## src/rtl/param_load_buffer_if.sv

```systemverilog
// Byte-load and frame-output bundle for param_load_buffer.
// slave = the buffer itself, master = whoever feeds bytes and drains frames.
interface param_load_buffer_if #(
    parameter int NUM_BYTES = 33,
    parameter int BYTE_W    = 8,
    parameter int ADDR_W    = 6
);
    logic [BYTE_W-1:0]           data_in;
    logic                        in_valid;
    logic                        in_ready;
    logic                        addr_mode;
    logic [ADDR_W-1:0]           addr;
    logic                        commit;
    logic                        clear;
    logic [NUM_BYTES*BYTE_W-1:0] data_out;
    logic                        out_valid;
    logic                        out_ready;
    logic [ADDR_W-1:0]           byte_count;
    logic                        addr_err;

    modport slave (
        input  data_in, in_valid, addr_mode, addr, commit, clear, out_ready,
        output in_ready, data_out, out_valid, byte_count, addr_err
    );

    modport master (
        output data_in, in_valid, addr_mode, addr, commit, clear, out_ready,
        input  in_ready, data_out, out_valid, byte_count, addr_err
    );
endinterface

```

## src/rtl/param_load_buffer.sv

```systemverilog
// Double-banked frame loader: bytes land in L, a completed frame moves to O the same edge (O valid next cycle).
// in_ready drops while a finished frame waits in L behind an unconsumed O; out side is valid/ready.
module param_load_buffer #(
    parameter int NUM_BYTES = 33,
    parameter int BYTE_W    = 8,
    parameter int ADDR_W    = 6
) (
    input  logic                 clk,
    input  logic                 rst,
    param_load_buffer_if.slave   bus
);
    localparam int                FRAME_W  = NUM_BYTES * BYTE_W;
    localparam logic [ADDR_W-1:0] LAST_IDX = ADDR_W'(NUM_BYTES - 1);
    localparam logic [ADDR_W-1:0] NUM_IDX  = ADDR_W'(NUM_BYTES);

    typedef enum logic {
        LOAD = 1'b0,
        PEND = 1'b1
    } state_t;

    state_t              state;
    state_t              state_nxt;

    logic [FRAME_W-1:0]  load_q;
    logic [FRAME_W-1:0]  load_nxt;
    logic [FRAME_W-1:0]  out_q;
    logic [ADDR_W-1:0]   wr_ptr;
    logic [ADDR_W-1:0]   wr_ptr_nxt;
    logic                out_valid_q;
    logic                addr_err_q;

    logic                in_ready;
    logic                xfer_load;
    logic                xfer_pend;

    logic                wr_acc;
    logic                stream_wr;
    logic                addr_wr;
    logic                addr_ok;
    logic                commit_acc;
    logic                stream_last;
    logic                frame_done;
    logic                consume;
    logic                byte_we;
    logic [ADDR_W-1:0]   wr_idx;

    // clear wins over any same-cycle write or commit
    assign wr_acc      = bus.in_valid && in_ready && !bus.clear;
    assign stream_wr   = wr_acc && !bus.addr_mode;
    assign addr_wr     = wr_acc && bus.addr_mode;
    assign addr_ok     = (bus.addr < NUM_IDX);
    assign commit_acc  = bus.commit && in_ready && bus.addr_mode && !bus.clear;
    assign stream_last = stream_wr && (wr_ptr == LAST_IDX);
    assign frame_done  = stream_last || commit_acc;
    assign consume     = out_valid_q && bus.out_ready;
    assign byte_we     = stream_wr || (addr_wr && addr_ok);
    assign wr_idx      = bus.addr_mode ? bus.addr : wr_ptr;

    // Load bank with this cycle's byte merged in, so a closing write lands in the frame.
    always_comb begin
        load_nxt = load_q;
        for (int i = 0; i < NUM_BYTES; i++) begin
            if (byte_we && (wr_idx == ADDR_W'(i))) begin
                load_nxt[i*BYTE_W +: BYTE_W] = bus.data_in;
            end
        end
    end

    always_comb begin
        wr_ptr_nxt = wr_ptr;
        if (bus.clear) begin
            wr_ptr_nxt = '0;
        end else if (stream_wr) begin
            wr_ptr_nxt = (wr_ptr == LAST_IDX) ? '0 : wr_ptr + ADDR_W'(1);
        end
    end

    always_ff @(posedge clk) begin
        if (!rst) begin
            state <= LOAD;
        end else begin
            state <= state_nxt;
        end
    end

    always_comb begin
        state_nxt = state;
        case (state)
            LOAD: begin
                if (frame_done && out_valid_q && !bus.out_ready) begin
                    state_nxt = PEND;
                end
            end
            PEND: begin
                if (bus.clear || consume) begin
                    state_nxt = LOAD;
                end
            end
            default: state_nxt = LOAD;
        endcase
    end

    always_comb begin
        in_ready  = 1'b0;
        xfer_load = 1'b0;
        xfer_pend = 1'b0;
        case (state)
            LOAD: begin
                in_ready  = 1'b1;
                xfer_load = frame_done && (!out_valid_q || consume);
            end
            PEND: begin
                xfer_pend = consume && !bus.clear;
            end
            default: ;
        endcase
    end

    always_ff @(posedge clk) begin
        if (!rst) begin
            load_q      <= '0;
            out_q       <= '0;
            wr_ptr      <= '0;
            out_valid_q <= 1'b0;
            addr_err_q  <= 1'b0;
        end else begin
            load_q     <= load_nxt;
            wr_ptr     <= wr_ptr_nxt;
            addr_err_q <= addr_wr && !addr_ok;
            if (xfer_load) begin
                out_q <= load_nxt;
            end else if (xfer_pend) begin
                out_q <= load_q;
            end
            if (xfer_load || xfer_pend) begin
                out_valid_q <= 1'b1;
            end else if (consume) begin
                out_valid_q <= 1'b0;
            end
        end
    end

    assign bus.in_ready   = in_ready;
    assign bus.data_out   = out_q;
    assign bus.out_valid  = out_valid_q;
    assign bus.byte_count = wr_ptr;
    assign bus.addr_err   = addr_err_q;
endmodule

```

## src/flat_wrapper.sv

```systemverilog
// flat-port wrapper written by rule: the top's interface ports become plain ports
module param_load_buffer_flat 
#(
    parameter int NUM_BYTES = 33,
    parameter int BYTE_W    = 8,
    parameter int ADDR_W    = 6
)
  (clk, rst, bus_data_in, bus_in_valid, bus_addr_mode, bus_addr, bus_commit, bus_clear, bus_out_ready, bus_in_ready, bus_data_out, bus_out_valid, bus_byte_count, bus_addr_err);
  param_load_buffer_if #(.NUM_BYTES(NUM_BYTES), .BYTE_W(BYTE_W), .ADDR_W(ADDR_W)) bus_i ();
  input  logic clk;
  input  logic rst;
  input wire logic [$bits(bus_i.data_in)-1:0] bus_data_in;
  input wire logic [$bits(bus_i.in_valid)-1:0] bus_in_valid;
  input wire logic [$bits(bus_i.addr_mode)-1:0] bus_addr_mode;
  input wire logic [$bits(bus_i.addr)-1:0] bus_addr;
  input wire logic [$bits(bus_i.commit)-1:0] bus_commit;
  input wire logic [$bits(bus_i.clear)-1:0] bus_clear;
  input wire logic [$bits(bus_i.out_ready)-1:0] bus_out_ready;
  output wire logic [$bits(bus_i.in_ready)-1:0] bus_in_ready;
  output wire logic [$bits(bus_i.data_out)-1:0] bus_data_out;
  output wire logic [$bits(bus_i.out_valid)-1:0] bus_out_valid;
  output wire logic [$bits(bus_i.byte_count)-1:0] bus_byte_count;
  output wire logic [$bits(bus_i.addr_err)-1:0] bus_addr_err;
  assign bus_i.data_in = bus_data_in;
  assign bus_i.in_valid = bus_in_valid;
  assign bus_i.addr_mode = bus_addr_mode;
  assign bus_i.addr = bus_addr;
  assign bus_i.commit = bus_commit;
  assign bus_i.clear = bus_clear;
  assign bus_i.out_ready = bus_out_ready;
  assign bus_in_ready = bus_i.in_ready;
  assign bus_data_out = bus_i.data_out;
  assign bus_out_valid = bus_i.out_valid;
  assign bus_byte_count = bus_i.byte_count;
  assign bus_addr_err = bus_i.addr_err;
  param_load_buffer #(.NUM_BYTES(NUM_BYTES), .BYTE_W(BYTE_W), .ADDR_W(ADDR_W)) u_core (.clk(clk), .rst(rst), .bus(bus_i));
endmodule
```

## config.mk

```make
export PLATFORM = asap7
export DESIGN_NAME = param_load_buffer_flat
export DESIGN_NICKNAME = d
export VERILOG_FILES = /design/src/rtl/param_load_buffer_if.sv /design/src/rtl/param_load_buffer.sv /design/src/flat_wrapper.sv
export SDC_FILE = /design/constraint.sdc
export NUM_CORES = 1
export LEC_CHECK = 0
export BUFFER_PORTS_ARGS = -buffer_cell BUFx4_ASAP7_75t_R
export CAP_MARGIN = 40
export CORE_ASPECT_RATIO = 0.5
export CORE_MARGIN = 3
export CORE_UTILIZATION = 59
export CORNER = TC
export CTS_CLUSTER_DIAMETER = 15
export DETAILED_ROUTE_END_ITERATION = 8
export PLACE_DENSITY_LB_ADDON = 0.08
export SYNTH_ARGS = -nofsm -noshare
export SYNTH_HDL_FRONTEND = slang
export SYNTH_SLANG_ARGS = --single-unit
```

## constraint.sdc

```tcl
# times in ps, capacitances in fF
create_clock -name clk -period 460 [get_ports clk]
set_clock_uncertainty 15 [all_clocks]
set_input_delay 23 -clock clk [delete_from_list [all_inputs] [get_ports clk]]
set_output_delay 23 -clock clk [all_outputs]
set_load 5 [all_outputs]
```

## asap7_excerpts/config.mk

```make
# Excerpt of asap7/config.mk
# A value set with ?= is a default, which the design's own settings replace.
export DONT_USE_CELLS          = *x1p*_ASAP7* *xp*_ASAP7*
export DONT_USE_CELLS          += SDF* ICG*
export IO_PLACER_H             ?= M4
export IO_PLACER_V             ?= M5
export MIN_ROUTING_LAYER       ?= M2
export MIN_CLK_ROUTING_LAYER   ?= M4
export MAX_ROUTING_LAYER       ?= M7
```

## asap7_excerpts/tech.lef

```lef
# Excerpt of asap7/lef/asap7_tech_1x_201209.lef
LAYER M1
  TYPE ROUTING ;
  DIRECTION VERTICAL ;
  PITCH 0.036 ;
  WIDTH 0.018 ;
END M1
LAYER M2
  TYPE ROUTING ;
  DIRECTION HORIZONTAL ;
  WIDTH 0.018 ;
  PITCH 0.045 0.036 ;
END M2
LAYER M3
  TYPE ROUTING ;
  DIRECTION VERTICAL ;
  PITCH 0.036 ;
  WIDTH 0.018 ;
END M3
LAYER M4
  TYPE ROUTING ;
  DIRECTION HORIZONTAL ;
  PITCH 0.048 ;
  WIDTH 0.024 ;
END M4
LAYER M5
  TYPE ROUTING ;
  DIRECTION VERTICAL ;
  PITCH 0.048 ;
  WIDTH 0.024 ;
END M5
LAYER M6
  TYPE ROUTING ;
  DIRECTION HORIZONTAL ;
  PITCH 0.064 ;
  WIDTH 0.032 ;
END M6
LAYER M7
  TYPE ROUTING ;
  DIRECTION VERTICAL ;
  PITCH 0.064 ;
  WIDTH 0.032 ;
  TYPE ROUTING ;
  DIRECTION VERTICAL ;
END M7
# Excerpt of asap7/lef/asap7sc7p5t_28_R_1x_220121a.lef
SITE asap7sc7p5t
  CLASS CORE ;
  SIZE 0.054 BY 0.270 ;
END asap7sc7p5t
```

## asap7_excerpts/setRC.tcl

```tcl
# Excerpt of asap7/setRC.tcl
# kohm/um and fF/um, for estimates until the routed wires are extracted.
set_layer_rc -layer M2 -resistance 4.62311E-02 -capacitance 1.84542E-01
set_layer_rc -layer M3 -resistance 3.63251E-02 -capacitance 1.53955E-01
set_layer_rc -layer M4 -resistance 2.03083E-02 -capacitance 1.89434E-01
set_layer_rc -layer M5 -resistance 1.93005E-02 -capacitance 1.71593E-01
set_layer_rc -layer M6 -resistance 1.18619E-02 -capacitance 1.76146E-01
set_layer_rc -layer M7 -resistance 1.25311E-02 -capacitance 1.47030E-01
set_wire_rc -signal -resistance 3.23151E-02 -capacitance 1.73323E-01
set_wire_rc -clock -resistance 5.13971E-02 -capacitance 1.44549E-01
```

## asap7_excerpts/cells.lib

```liberty
/* Excerpt of the cell library that the flow read, with its values unchanged. It holds, for a
   selection of cell families, the type with the most total area after synthesis. It also covers
   part of the worst setup path after layout. Some of that path's arcs have their delay table, with
   only the index points near the path's slews and loads. Of an arc's conditions, only those that
   set its delay on the path are kept. Units and nominal conditions, the same in each file, are
   given once. Other cells, attributes and tables are omitted. */
/* asap7/lib/NLDM/asap7sc7p5t_AO_RVT_TT_nldm_211120.lib.gz */
library (asap7sc7p5t_AO_RVT_TT_nldm_211120) {
  delay_model : table_lookup;
  capacitive_load_unit (1,ff);
  leakage_power_unit : "1pW";
  time_unit : "1ps";
  voltage_unit : "1V";
  nom_temperature : 25;
  nom_voltage : 0.7;
  operating_conditions (PVT_0P7V_25C) {
    process : 1;
    temperature : 25;
    voltage : 0.7;
  }
  lu_table_template (delay_template_7x7_x1) {
    variable_1 : input_net_transition;
    variable_2 : total_output_net_capacitance;
  }
  cell (AO21x1_ASAP7_75t_R) {
    area : 0.08748;
    leakage_power () {
      value : 121.333;
    }
    pin (Y) {
      direction : output;
      function : "(A1 * A2) + (B)";
    }
    pin (A1) {
      direction : input;
      capacitance : 0.556025;
      rise_capacitance : 0.556025;
      fall_capacitance : 0.547479;
    }
    pin (A2) {
      direction : input;
      capacitance : 0.57002;
      rise_capacitance : 0.57002;
      fall_capacitance : 0.56961;
    }
    pin (B) {
      direction : input;
      capacitance : 0.570737;
      rise_capacitance : 0.56451;
      fall_capacitance : 0.570737;
    }
  }
  cell (AO21x2_ASAP7_75t_R) {
    area : 0.10206;
    pin (Y) {
      direction : output;
      function : "(A1 * A2) + (B)";
      timing () {
        related_pin : "A1";
        timing_sense : positive_unate;
        timing_type : combinational;
        cell_rise (delay_template_7x7_x1) {
          index_1 ("80, 160, 320");
          index_2 ("1.44, 2.88");
          values ( \
            "33.1814, 36.9999", \
            "40.9707, 44.9927", \
            "50.8409, 55.296" \
          );
        }
      }
    }
    pin (A1) {
      direction : input;
      capacitance : 0.556339;
      rise_capacitance : 0.556339;
      fall_capacitance : 0.548766;
    }
    pin (A2) {
      direction : input;
      capacitance : 0.5718;
      rise_capacitance : 0.5718;
      fall_capacitance : 0.571398;
    }
    pin (B) {
      direction : input;
      capacitance : 0.572446;
      rise_capacitance : 0.565206;
      fall_capacitance : 0.572446;
    }
  }
}
/* asap7/lib/NLDM/asap7sc7p5t_INVBUF_RVT_TT_nldm_220122.lib.gz */
library (asap7sc7p5t_INVBUF_RVT_TT_nldm_211120) {
  lu_table_template (delay_template_7x7_x1) {
    variable_1 : input_net_transition;
    variable_2 : total_output_net_capacitance;
  }
  cell (BUFx6f_ASAP7_75t_R) {
    area : 0.1458;
    pin (Y) {
      direction : output;
      function : "A";
      timing () {
        related_pin : "A";
        timing_sense : positive_unate;
        timing_type : combinational;
        cell_rise (delay_template_7x7_x1) {
          index_1 ("80, 160");
          index_2 ("46.08, 92.16");
          values ( \
            "61.9693, 92.7839", \
            "71.342, 102.21" \
          );
        }
      }
    }
    pin (A) {
      direction : input;
      capacitance : 1.20287;
      rise_capacitance : 1.20169;
      fall_capacitance : 1.20287;
    }
  }
  cell (INVx1_ASAP7_75t_R) {
    area : 0.04374;
    leakage_power () {
      value : 51.1588;
    }
    pin (Y) {
      direction : output;
      function : "!A";
    }
    pin (A) {
      direction : input;
      capacitance : 0.619928;
      rise_capacitance : 0.619928;
      fall_capacitance : 0.619647;
    }
  }
}
/* asap7/lib/NLDM/asap7sc7p5t_OA_RVT_TT_nldm_211120.lib.gz */
library (asap7sc7p5t_OA_RVT_TT_nldm_211120) {
  lu_table_template (delay_template_7x7_x1) {
    variable_1 : input_net_transition;
    variable_2 : total_output_net_capacitance;
  }
  cell (OA211x2_ASAP7_75t_R) {
    area : 0.11664;
    leakage_power () {
      value : 158.446;
    }
    pin (Y) {
      direction : output;
      function : "(A1 * B * C) + (A2 * B * C)";
    }
    pin (A1) {
      direction : input;
      capacitance : 0.488092;
      rise_capacitance : 0.483123;
      fall_capacitance : 0.488092;
    }
    pin (A2) {
      direction : input;
      capacitance : 0.516908;
      rise_capacitance : 0.516651;
      fall_capacitance : 0.516908;
    }
    pin (B) {
      direction : input;
      capacitance : 0.393812;
      rise_capacitance : 0.393812;
      fall_capacitance : 0.387549;
    }
    pin (C) {
      direction : input;
      capacitance : 0.404454;
      rise_capacitance : 0.404454;
      fall_capacitance : 0.395856;
    }
  }
  cell (OA33x2_ASAP7_75t_R) {
    area : 0.1458;
    pin (Y) {
      direction : output;
      function : "(A1 * B1) + (A1 * B2) + (A1 * B3) + (A2 * B1) + (A2 * B2) + (A2 * B3) + (A3 * B1) + (A3 * B2) + (A3 * B3)";
      timing () {
        related_pin : "B1";
        timing_sense : positive_unate;
        timing_type : combinational;
        when : "(A1 * !A2 * !A3 * !B2 * !B3)";
        cell_fall (delay_template_7x7_x1) {
          index_1 ("20, 40");
          index_2 ("1.44, 2.88, 5.76, 11.52");
          values ( \
            "40.2446, 44.9277, 52.192, 63.9425", \
            "43.8988, 48.5719, 55.8349, 67.5893" \
          );
        }
      }
    }
    pin (A1) {
      direction : input;
      capacitance : 0.515753;
      rise_capacitance : 0.514662;
      fall_capacitance : 0.515753;
    }
    pin (A2) {
      direction : input;
      capacitance : 0.48583;
      rise_capacitance : 0.485662;
      fall_capacitance : 0.48583;
    }
    pin (A3) {
      direction : input;
      capacitance : 0.550441;
      rise_capacitance : 0.550441;
      fall_capacitance : 0.542325;
    }
    pin (B1) {
      direction : input;
      capacitance : 0.548862;
      rise_capacitance : 0.542204;
      fall_capacitance : 0.548862;
    }
    pin (B2) {
      direction : input;
      capacitance : 0.529477;
      rise_capacitance : 0.523127;
      fall_capacitance : 0.529477;
    }
    pin (B3) {
      direction : input;
      capacitance : 0.585068;
      rise_capacitance : 0.585068;
      fall_capacitance : 0.585057;
    }
  }
}
/* asap7/lib/NLDM/asap7sc7p5t_SEQ_RVT_TT_nldm_220123.lib */
library (asap7sc7p5t_SEQ_RVT_TT_nldm_220123) {
  lu_table_template (delay_template_7x7) {
    variable_1 : input_net_transition;
    variable_2 : total_output_net_capacitance;
  }
  cell (DFFHQNx1_ASAP7_75t_R) {
    area : 0.2916;
    leakage_power () {
      value : 229.737;
    }
    pin (QN) {
      direction : output;
      function : "IQN";
      timing () {
        related_pin : "CLK";
        timing_sense : non_unate;
        timing_type : rising_edge;
        cell_rise (delay_template_7x7) {
          index_1 ("10, 20, 40, 80");
          index_2 ("2.88, 5.76");
          values ( \
            "61.4278, 74.7336", \
            "64.6866, 77.9935", \
            "70.0953, 83.3979", \
            "77.5282, 90.8352" \
          );
        }
      }
    }
    pin (CLK) {
      direction : input;
      capacitance : 0.474736;
      rise_capacitance : 0.474467;
      fall_capacitance : 0.474736;
    }
    pin (D) {
      direction : input;
      capacitance : 0.558822;
      rise_capacitance : 0.558822;
      fall_capacitance : 0.555706;
    }
    ff (IQN,IQNN) {
      clocked_on : "CLK";
      next_state : "!D";
    }
  }
}
/* asap7/lib/NLDM/asap7sc7p5t_SIMPLE_RVT_TT_nldm_211120.lib.gz */
library (asap7sc7p5t_SIMPLE_RVT_TT_nldm_211120) {
  lu_table_template (delay_template_7x7_x1) {
    variable_1 : input_net_transition;
    variable_2 : total_output_net_capacitance;
  }
  cell (NAND2x1_ASAP7_75t_R) {
    area : 0.08748;
    leakage_power () {
      value : 91.2355;
    }
    pin (Y) {
      direction : output;
      function : "(!A) + (!B)";
      timing () {
        related_pin : "A";
        timing_sense : negative_unate;
        timing_type : combinational;
        cell_fall (delay_template_7x7_x1) {
          index_1 ("40, 80, 160");
          index_2 ("1.44, 2.88");
          values ( \
            "16.3091, 21.5071", \
            "20.5129, 27.1652", \
            "25.0875, 34.4201" \
          );
        }
      }
    }
    pin (A) {
      direction : input;
      capacitance : 0.990183;
      rise_capacitance : 0.990183;
      fall_capacitance : 0.953971;
    }
    pin (B) {
      direction : input;
      capacitance : 0.990331;
      rise_capacitance : 0.988843;
      fall_capacitance : 0.990331;
    }
  }
  cell (NOR2x2_ASAP7_75t_R) {
    area : 0.1458;
    pin (Y) {
      direction : output;
      function : "(!A * !B)";
      timing () {
        related_pin : "B";
        timing_sense : negative_unate;
        timing_type : combinational;
        cell_rise (delay_template_7x7_x1) {
          index_1 ("20, 40");
          index_2 ("11.52, 23.04");
          values ( \
            "33.1574, 55.6265", \
            "39.6375, 62.1807" \
          );
        }
      }
    }
    pin (A) {
      direction : input;
      capacitance : 1.93079;
      rise_capacitance : 1.86264;
      fall_capacitance : 1.93079;
    }
    pin (B) {
      direction : input;
      capacitance : 2.05083;
      rise_capacitance : 2.05083;
      fall_capacitance : 2.04352;
    }
  }
  cell (OR4x1_ASAP7_75t_R) {
    area : 0.10206;
    pin (Y) {
      direction : output;
      function : "(A) + (B) + (C) + (D)";
      timing () {
        related_pin : "D";
        timing_sense : positive_unate;
        timing_type : combinational;
        cell_fall (delay_template_7x7_x1) {
          index_1 ("20, 40");
          index_2 ("1.44, 2.88, 5.76");
          values ( \
            "43.6281, 50.2253, 61.2706", \
            "47.0284, 53.5922, 64.6341" \
          );
        }
      }
    }
    pin (A) {
      direction : input;
      capacitance : 0.596175;
      rise_capacitance : 0.596175;
      fall_capacitance : 0.592498;
    }
    pin (B) {
      direction : input;
      capacitance : 0.551855;
      rise_capacitance : 0.541074;
      fall_capacitance : 0.551855;
    }
    pin (C) {
      direction : input;
      capacitance : 0.547777;
      rise_capacitance : 0.537029;
      fall_capacitance : 0.547777;
    }
    pin (D) {
      direction : input;
      capacitance : 0.567232;
      rise_capacitance : 0.554792;
      fall_capacitance : 0.567232;
    }
  }
}
```

Word level (Yosys, flattened, before mapping)
Index checks and enable logic that the tools add are counted.
{ "word_totals": {"elab_cells": 150, "ff_bits": 537} }
{ "op_classes": {"muxes": 45, "n_lt_le_gt_ge": 1, "reduce_logical": 62, "eq_ne": 33, "addsub": 1, "n_bitwise": 2} }
{ "op_table": {"columns": ["operator", "n"], "rows": [
  ["264-bit two-way mux", 2],
  ["8-bit two-way mux", 33],
  ["6-bit by 5-bit equality test with 1-bit output, second input constant", 16],
  ["6-bit by 4-bit equality test with 1-bit output, second input constant", 8],
  ["1-bit logical AND", 48],
  ["6-bit by 3-bit equality test with 1-bit output, second input constant", 4],
  ["6-bit by 2-bit equality test with 1-bit output, second input constant", 2],
  ["6-bit equality test, second input constant", 2],
  ["6-bit two-way mux", 2],
  ["1-bit two-way mux", 7],
  ["6-bit by 1-bit adder with 6-bit output, second input constant", 1],
  ["6-bit by 1-bit equality test with 1-bit output, second input constant", 1],
  ["6-bit logical NOT", 1],
  ["6-bit less-than comparator, second input constant", 1],
  ["1-bit logical NOT", 5],
  ["1-bit logical OR", 5],
  ["2-bit nonzero test", 2],
  ["1-bit NOT", 2],
  ["1-bit case mux with 2 select lines", 1],
  ["2-bit OR reduction", 1]
]} }

Logic depth before layout (Yosys ltp)
{ "logic_depth": {"ltp_word": 10, "mapped_depth": 10, "depth_no_buf": 6} }

Worst setup path after synthesis
OpenSTA, ideal clock, no wires.
{ "synth_timing": {"path_kind": "flip-flop to flip-flop", "startpoint": "register u_core.state", "endpoint": "register u_core.out_q[6] (netlist: u_core.bus.data_out[6])", "arrival_time_ps": 342.8, "period_less_slack_ps": 375.4, "path_buffers": 3, "setup_ps": 17.5, "stages_incl_launch_ff": 10, "path_slack_ps": 84.6, "cell_sequence": "DFFHQNx1 > INVx1 > OR5x2 > AO222x2 > BUFx4f > BUFx6f > NAND2x1 > OA211x2 > BUFx4f > AO21x2"} }
{ "synth_via": {"elab_chain_len": 9, "elab_cells_between_ends": 19} }
{ "synth_rtl": {"columns": ["element", "line", "rtl"], "rows": [
  ["start: declaration", "param_load_buffer.sv:21", "state_t state;"],
  ["start signal: assignment", "param_load_buffer.sv:82", "state <= state_nxt;"],
  ["1-bit two-way mux", "param_load_buffer.sv:107", "case (state)"],
  ["1-bit logical AND (2 in series)", "param_load_buffer.sv:48", "assign wr_acc = bus.in_valid && in_ready && !bus.clear;"],
  ["1-bit logical AND (on tied branches)", "param_load_buffer.sv:50, param_load_buffer.sv:49", null],
  ["1-bit logical AND (on tied branches)", "param_load_buffer.sv:56, param_load_buffer.sv:53", null],
  ["1-bit logical OR (on tied branches)", "param_load_buffer.sv:56, param_load_buffer.sv:54", null],
  ["1-bit logical AND (on tied branches)", "param_load_buffer.sv:63, param_load_buffer.sv:110", null],
  ["8-bit two-way mux or 1-bit two-way mux (tied branches)", "param_load_buffer.sv:63, param_load_buffer.sv:107", null],
  ["264-bit two-way mux or 2-bit nonzero test (tied branches)", null, null],
  ["end signal: assignment", "param_load_buffer.sv:131", "out_q <= load_nxt;"],
  ["end signal: assignment", "param_load_buffer.sv:133", "out_q <= load_q;"],
  ["end: declaration", "param_load_buffer.sv:26", "logic [FRAME_W-1:0] out_q;"]
]} }
Parallel ways exist; a longest one is shown, timed or not.
A chain may end at the register's enable or synchronous reset.

Worst setup path after layout
{ "layout_timing": {"startpoint": "register u_core.wr_ptr[0] (netlist: u_core.bus.byte_count[0])", "endpoint": "register u_core.out_q[68] (netlist: u_core.bus.data_out[68])"} }
{ "layout_via": {"elab_chain_len": 6, "elab_cells_between_ends": 11} }
{ "layout_rtl": {"columns": ["element", "line", "rtl"], "rows": [
  ["start: declaration", "param_load_buffer.sv:27", "logic [ADDR_W-1:0] wr_ptr;"],
  ["start signal: assignment", "param_load_buffer.sv:128", "wr_ptr <= wr_ptr_nxt;"],
  ["6-bit equality test", "param_load_buffer.sv:53", "assign stream_last = stream_wr && (wr_ptr == LAST_IDX);"],
  ["1-bit logical AND", "param_load_buffer.sv:53", null],
  ["1-bit logical OR", "param_load_buffer.sv:54", "assign frame_done = stream_last || commit_acc;"],
  ["1-bit logical AND", "param_load_buffer.sv:110", "xfer_load = frame_done && (!out_valid_q || consume);"],
  ["1-bit two-way mux", "param_load_buffer.sv:107", null],
  ["264-bit two-way mux or 2-bit nonzero test (tied branches)", null, null]
]} }
Parallel ways exist; a longest one is shown, timed or not.

Use of the excerpt's cells after synthesis
{ "synth_cell_usage": {"columns": ["cell", "n", "total_area_um2"], "rows": [
  ["DFFHQNx1", 537, 156.589],
  ["OA211x2", 547, 63.802],
  ["NAND2x1", 428, 37.441],
  ["AO21x1", 268, 23.445],
  ["INVx1", 489, 21.389],
  ["AO21x2", 31, 3.164],
  ["BUFx6f", 21, 3.062],
  ["OR4x1", 3, 0.306],
  ["NOR2x2", 2, 0.292],
  ["OA33x2", 1, 0.146],
  ["types not in the excerpt (29)", 851, 78.484],
  ["all cells", 3178, 388.120]
]} }

Cell delays on the worst setup path of the routed design
Loads are pin plus wire capacitance. Wire resistance can move a delay away from a plain table lookup.
{ "layout_path_start": {"path_kind": "flip-flop to flip-flop", "launch_clock_arrival_ps": 102.4} }
{ "layout_path_arcs": {"columns": ["cell", "arc", "edge_in_out", "input_wire_delay_ps", "input_slew_ps", "output_load_fF", "cell_delay_ps"], "rows": [
  ["DFFHQNx1", "CLK->QN", "rise->rise", 0.0, 20.7, 5.47, 76.6],
  ["NAND2x1", "A->Y", "rise->fall", 0.3, 60.0, 2.55, 22.9],
  ["OR4x1", "D->Y", "fall->fall", 0.1, 29.8, 2.15, 48.4],
  ["OA33x2", "B1->Y", "fall->fall", 0.3, 25.1, 5.62, 52.4],
  ["NOR2x2", "B->Y", "fall->rise", 0.6, 32.3, 18.72, 49.6],
  ["BUFx6f", "A->Y", "rise->rise", 0.4, 91.6, 56.94, 40.1],
  ["AO21x2", "A1->Y", "rise->rise", 75.9, 244.6, 0.79, 44.3]
]} }
{ "layout_capture": {"arrival_time_ps": 514.5, "required_time_ps": 532.3, "path_slack_ps": 17.8} }

==> flow_summary_export.csv <==
group,metric,value,unit
outcome,status,"complete, no violations",
synthesis,synthTopCellsByCount,"547 x OA211x2, 537 x DFFHQNx1, 489 x INVx1",
placed_design,routabilityCongestion,0.5491,
timing,tightestPinTransition,278.2,ps
route,antenna_left,0,
power,power_density,6219,nW/um^2
global_routing,grt_pass1_wl,13560,microns
worst_hold_path,hold_class,"in2reg",
setup_path,crit_buf_inv,1,
synthesis,yosysMostFrequentCell,"OA211x2",
floorplanning,die_x,42.27,microns
cts,cts_setup_buffers,0,
synthesis,syn_area_per_cell,0.1221,sq um
setup_path,startpoint,"u_core.bus.byte_count[0]$_SDFFE_PP0P_",
cts,tritoncts,"done",
setup_path,worstPathMaxFanout,72,
setup_path,r2r_setup_slack,18,ps
timing,hold_ws,2.857,ps
placed_design,port-buffer-count,293,
floorplanning,dieArea,1020,sq um
setup_path,cp_cell_sequence,"NAND2x1 -> OR4x1 -> OA33x2 -> NOR2x2 -> BUFx6f -> AO21x2",
setup_path,critical-path-slowest-cell,"DFFHQNx1",
finish,layout-drive-gt1-share,0.3907,
setup_path,cp_top_family,"simple AND/OR/NAND/NOR gates",
timing,drv_slew,0,
timing,maxClockFrequency,2.261,GHz
cts,htreeDepth,1,
synthesis,synth.top_cell.area_share,0.4035,
setup_path,slowest_delay,77,ps
synthesis,yosysUniqueCellTypes,39,
floorplanning,ios,294,
power,ir_drop,3537,uV
setup_path,worst_r2r_endpoint,"u_core.bus.data_out[68]$_SDFFE_PN0P_",
timing,rsz0062_at_grt,"no",
timing,final_hold_viol_count,0,
finish,finalNetCount,3217,
floorplanning,die_y,24.14,microns
timing,setup_viol,0,
route,wire_per_inst,2.678,microns
global_routing,grt.overflow.total,0,
flow_run,cap_violations,0,
synthesis,synth_flop_cell,"DFFHQNx1",
floorplanning,fp-row-count,66,
timing,slew_headroom,0.1307,
setup_path,crit_end,"u_core.bus.data_out[68]$_SDFFE_PN0P_",
cts,insertion_delay,103,ps
setup_path,cp-start-kind,"register",
finish,diodes,0,
cts,clkTransAtPathRegs,23,ps
power,power.total,2.560,mW
route,detail_route.iter0.violations,837,
placed_design,dpl.hpwl,5577,microns
setup_path,worstPathArrival,514,ps
synthesis,postSynthNetCount,3199,
setup_path,rr_worst_depth,6,
synthesis,synth.largest_area_cell,"DFFHQNx1",
power,power_leakage,466.1,nW
setup_path,crit_path_end_kind,"register",
cts,root_buffer,"BUFx8",
floorplanning,fp.coreArea,645.7,sq um
setup_path,critical_path_required,532,ps
route,wl,9055,microns
cts,cts_buffers,26,
synthesis,ys_seq_elements,537,
synthesis,yosysWarnings,1,
timing,tns,0,ps
timing,period_needed,442.2,ps
cts,clockBufferDepth,3,
synthesis,synth-async-reset-ratio,0,
floorplanning,initial_utilization,0.6011,
setup_path,cp.depth,6,
timing,timing.final.crit_share,0.9613,
finish,syn_to_final_growth,6.082,%
global_routing,grt_pass1_vias,24230,
synthesis,synth_area_leaders,"DFFHQNx1 40%, OA211x2 16%, NAND2x1 9.6%",
route,drtPass1Iterations,4,
cts,clock-sinks,537,
setup_path,timing.rr.start,"u_core.bus.byte_count[0]$_SDFFE_PP0P_",
global_routing,grt_max_degree,132,
route,drc,0,
finish,num-fill-cells,3537,
route,vias,27900,
synthesis,synth_seq_area_share,0.4035,
global_routing,grt_usage,0.1009,
setup_path,path_class,"reg2reg",
synthesis,netlist_area,388.1,sq um
synthesis,synthCells,3178,
route,viasPerCell,8.251,
power breakdown:
part | switching [mW] | leakage [nW] | internal (mW)
Clock | 0.484 | 18.2 | 0.525
Sequential | 0.00595 | 118 | 1.39
Combinational | 0.106 | 330 | 0.0481
metrics by stage:
step	std cells	utilization	worst slack [ps]	instance area, sq um
4_1_cts	3381	0.6377	52.41	411.7
2_1_floorplan	3178	-	84.63	388.1
6_report	3381	0.6377	17.81	411.7
3_3_place_gp	3306	0.6158	61.51	397.6
5_1_grt	3381	0.6377	13.53	411.7
3_5_place_dp	3306	0.6158	59.15	397.6
state kept, by name, summed over array words and instances, names as in the netlist:
register,flops
u_core.bus.addr_err,1
u_core.bus.byte_count,6
u_core.bus.data_out,264
u_core.bus.out_valid,1
u_core.load_q,264
u_core.state,1
final cells by class:
type,count,area [sq um],area share
Multi-Input combinational cell,1772,178.8,0.4342
Sequential cell,537,156.6,0.3803
Timing Repair Buffer,366,37.85,0.09193
Inverter,493,21.62,0.05252
Clock buffer,41,11.27,0.02737
Tap cell,166,4.841,0.01176
Clock inverter,6,0.7727,0.001877
layout by cell type (no fill, tap or decap), types with 2 or more instances in the layout:
master	count
OA211x2	547
DFFHQNx1	537
INVx1	489
NAND2x1	428
BUFx4	292
AO21x1	268
OA21x2	149
AND4x1	99
AND2x2	89
AND3x1	50
OR3x1	33
BUFx2	33
AO21x2	31
AO221x1	29
BUFx16f	24
BUFx3	24
BUFx6f	14
BUFx10	11
NOR2x1	8
AO222x2	6
BUFx24	5
INVx2	4
OR2x2	4
AOI22x1	4
OAI21x1	4
OR4x1	3
BUFx8	3
INVx3	3
NAND3x1	2
NAND2x2	2
NOR2x2	2
OR5x2	2
XNOR2x2	2
INVx5	2
kinds of logic after synthesis:
logic type      after synthesis  share of synthesized area
compound gates             1044                     0.2906
buf+inv                     869                     0.1359
simple gates                726                     0.1692
flops                       537                     0.4035
xor+xnor                      2                  0.0008264
how the worst min path moves through the flow:
stage	slack (ps)	cells after the start	to	startpoint
floorplan	28	3	u_core.bus.out_valid$_SDFFE_PN0P_	bus_out_ready
global placement	56	4	u_core.bus.out_valid$_SDFFE_PN0P_	bus_out_ready
detailed placement	57	4	u_core.bus.out_valid$_SDFFE_PN0P_	bus_out_ready
CTS	0.3	6	u_core.bus.byte_count[3]$_SDFFE_PP0P_	bus_clear
global route	2	7	u_core.bus.out_valid$_SDFFE_PN0P_	bus_clear
finish	3	3	u_core.load_q[67]$_SDFF_PN0_	bus_data_in[3]
per-layer routing:
metal / wire [microns] / GRT usage / up-vias
M3: 4584 / 0.2162 / 1702
M1: - / - / 10700
M6: 1 / 0 / 0
M4: 813 / 0.02212 / 303
M2: 3314 / 0.2272 / 15190
M7: 0 / 0 / -
M5: 341 / 0.02009 / 6
tightest hold or removal path, stage by stage:
cell and delay, ps:
BUFx2 15, BUFx4 47, OA211x2 49
repair_timing:
item,CTS,global route
hold endpoints to repair,172,0
resized for setup,0,0
hold buffers,28,0
No activity file was read; power rests on OpenSTA's default activity.
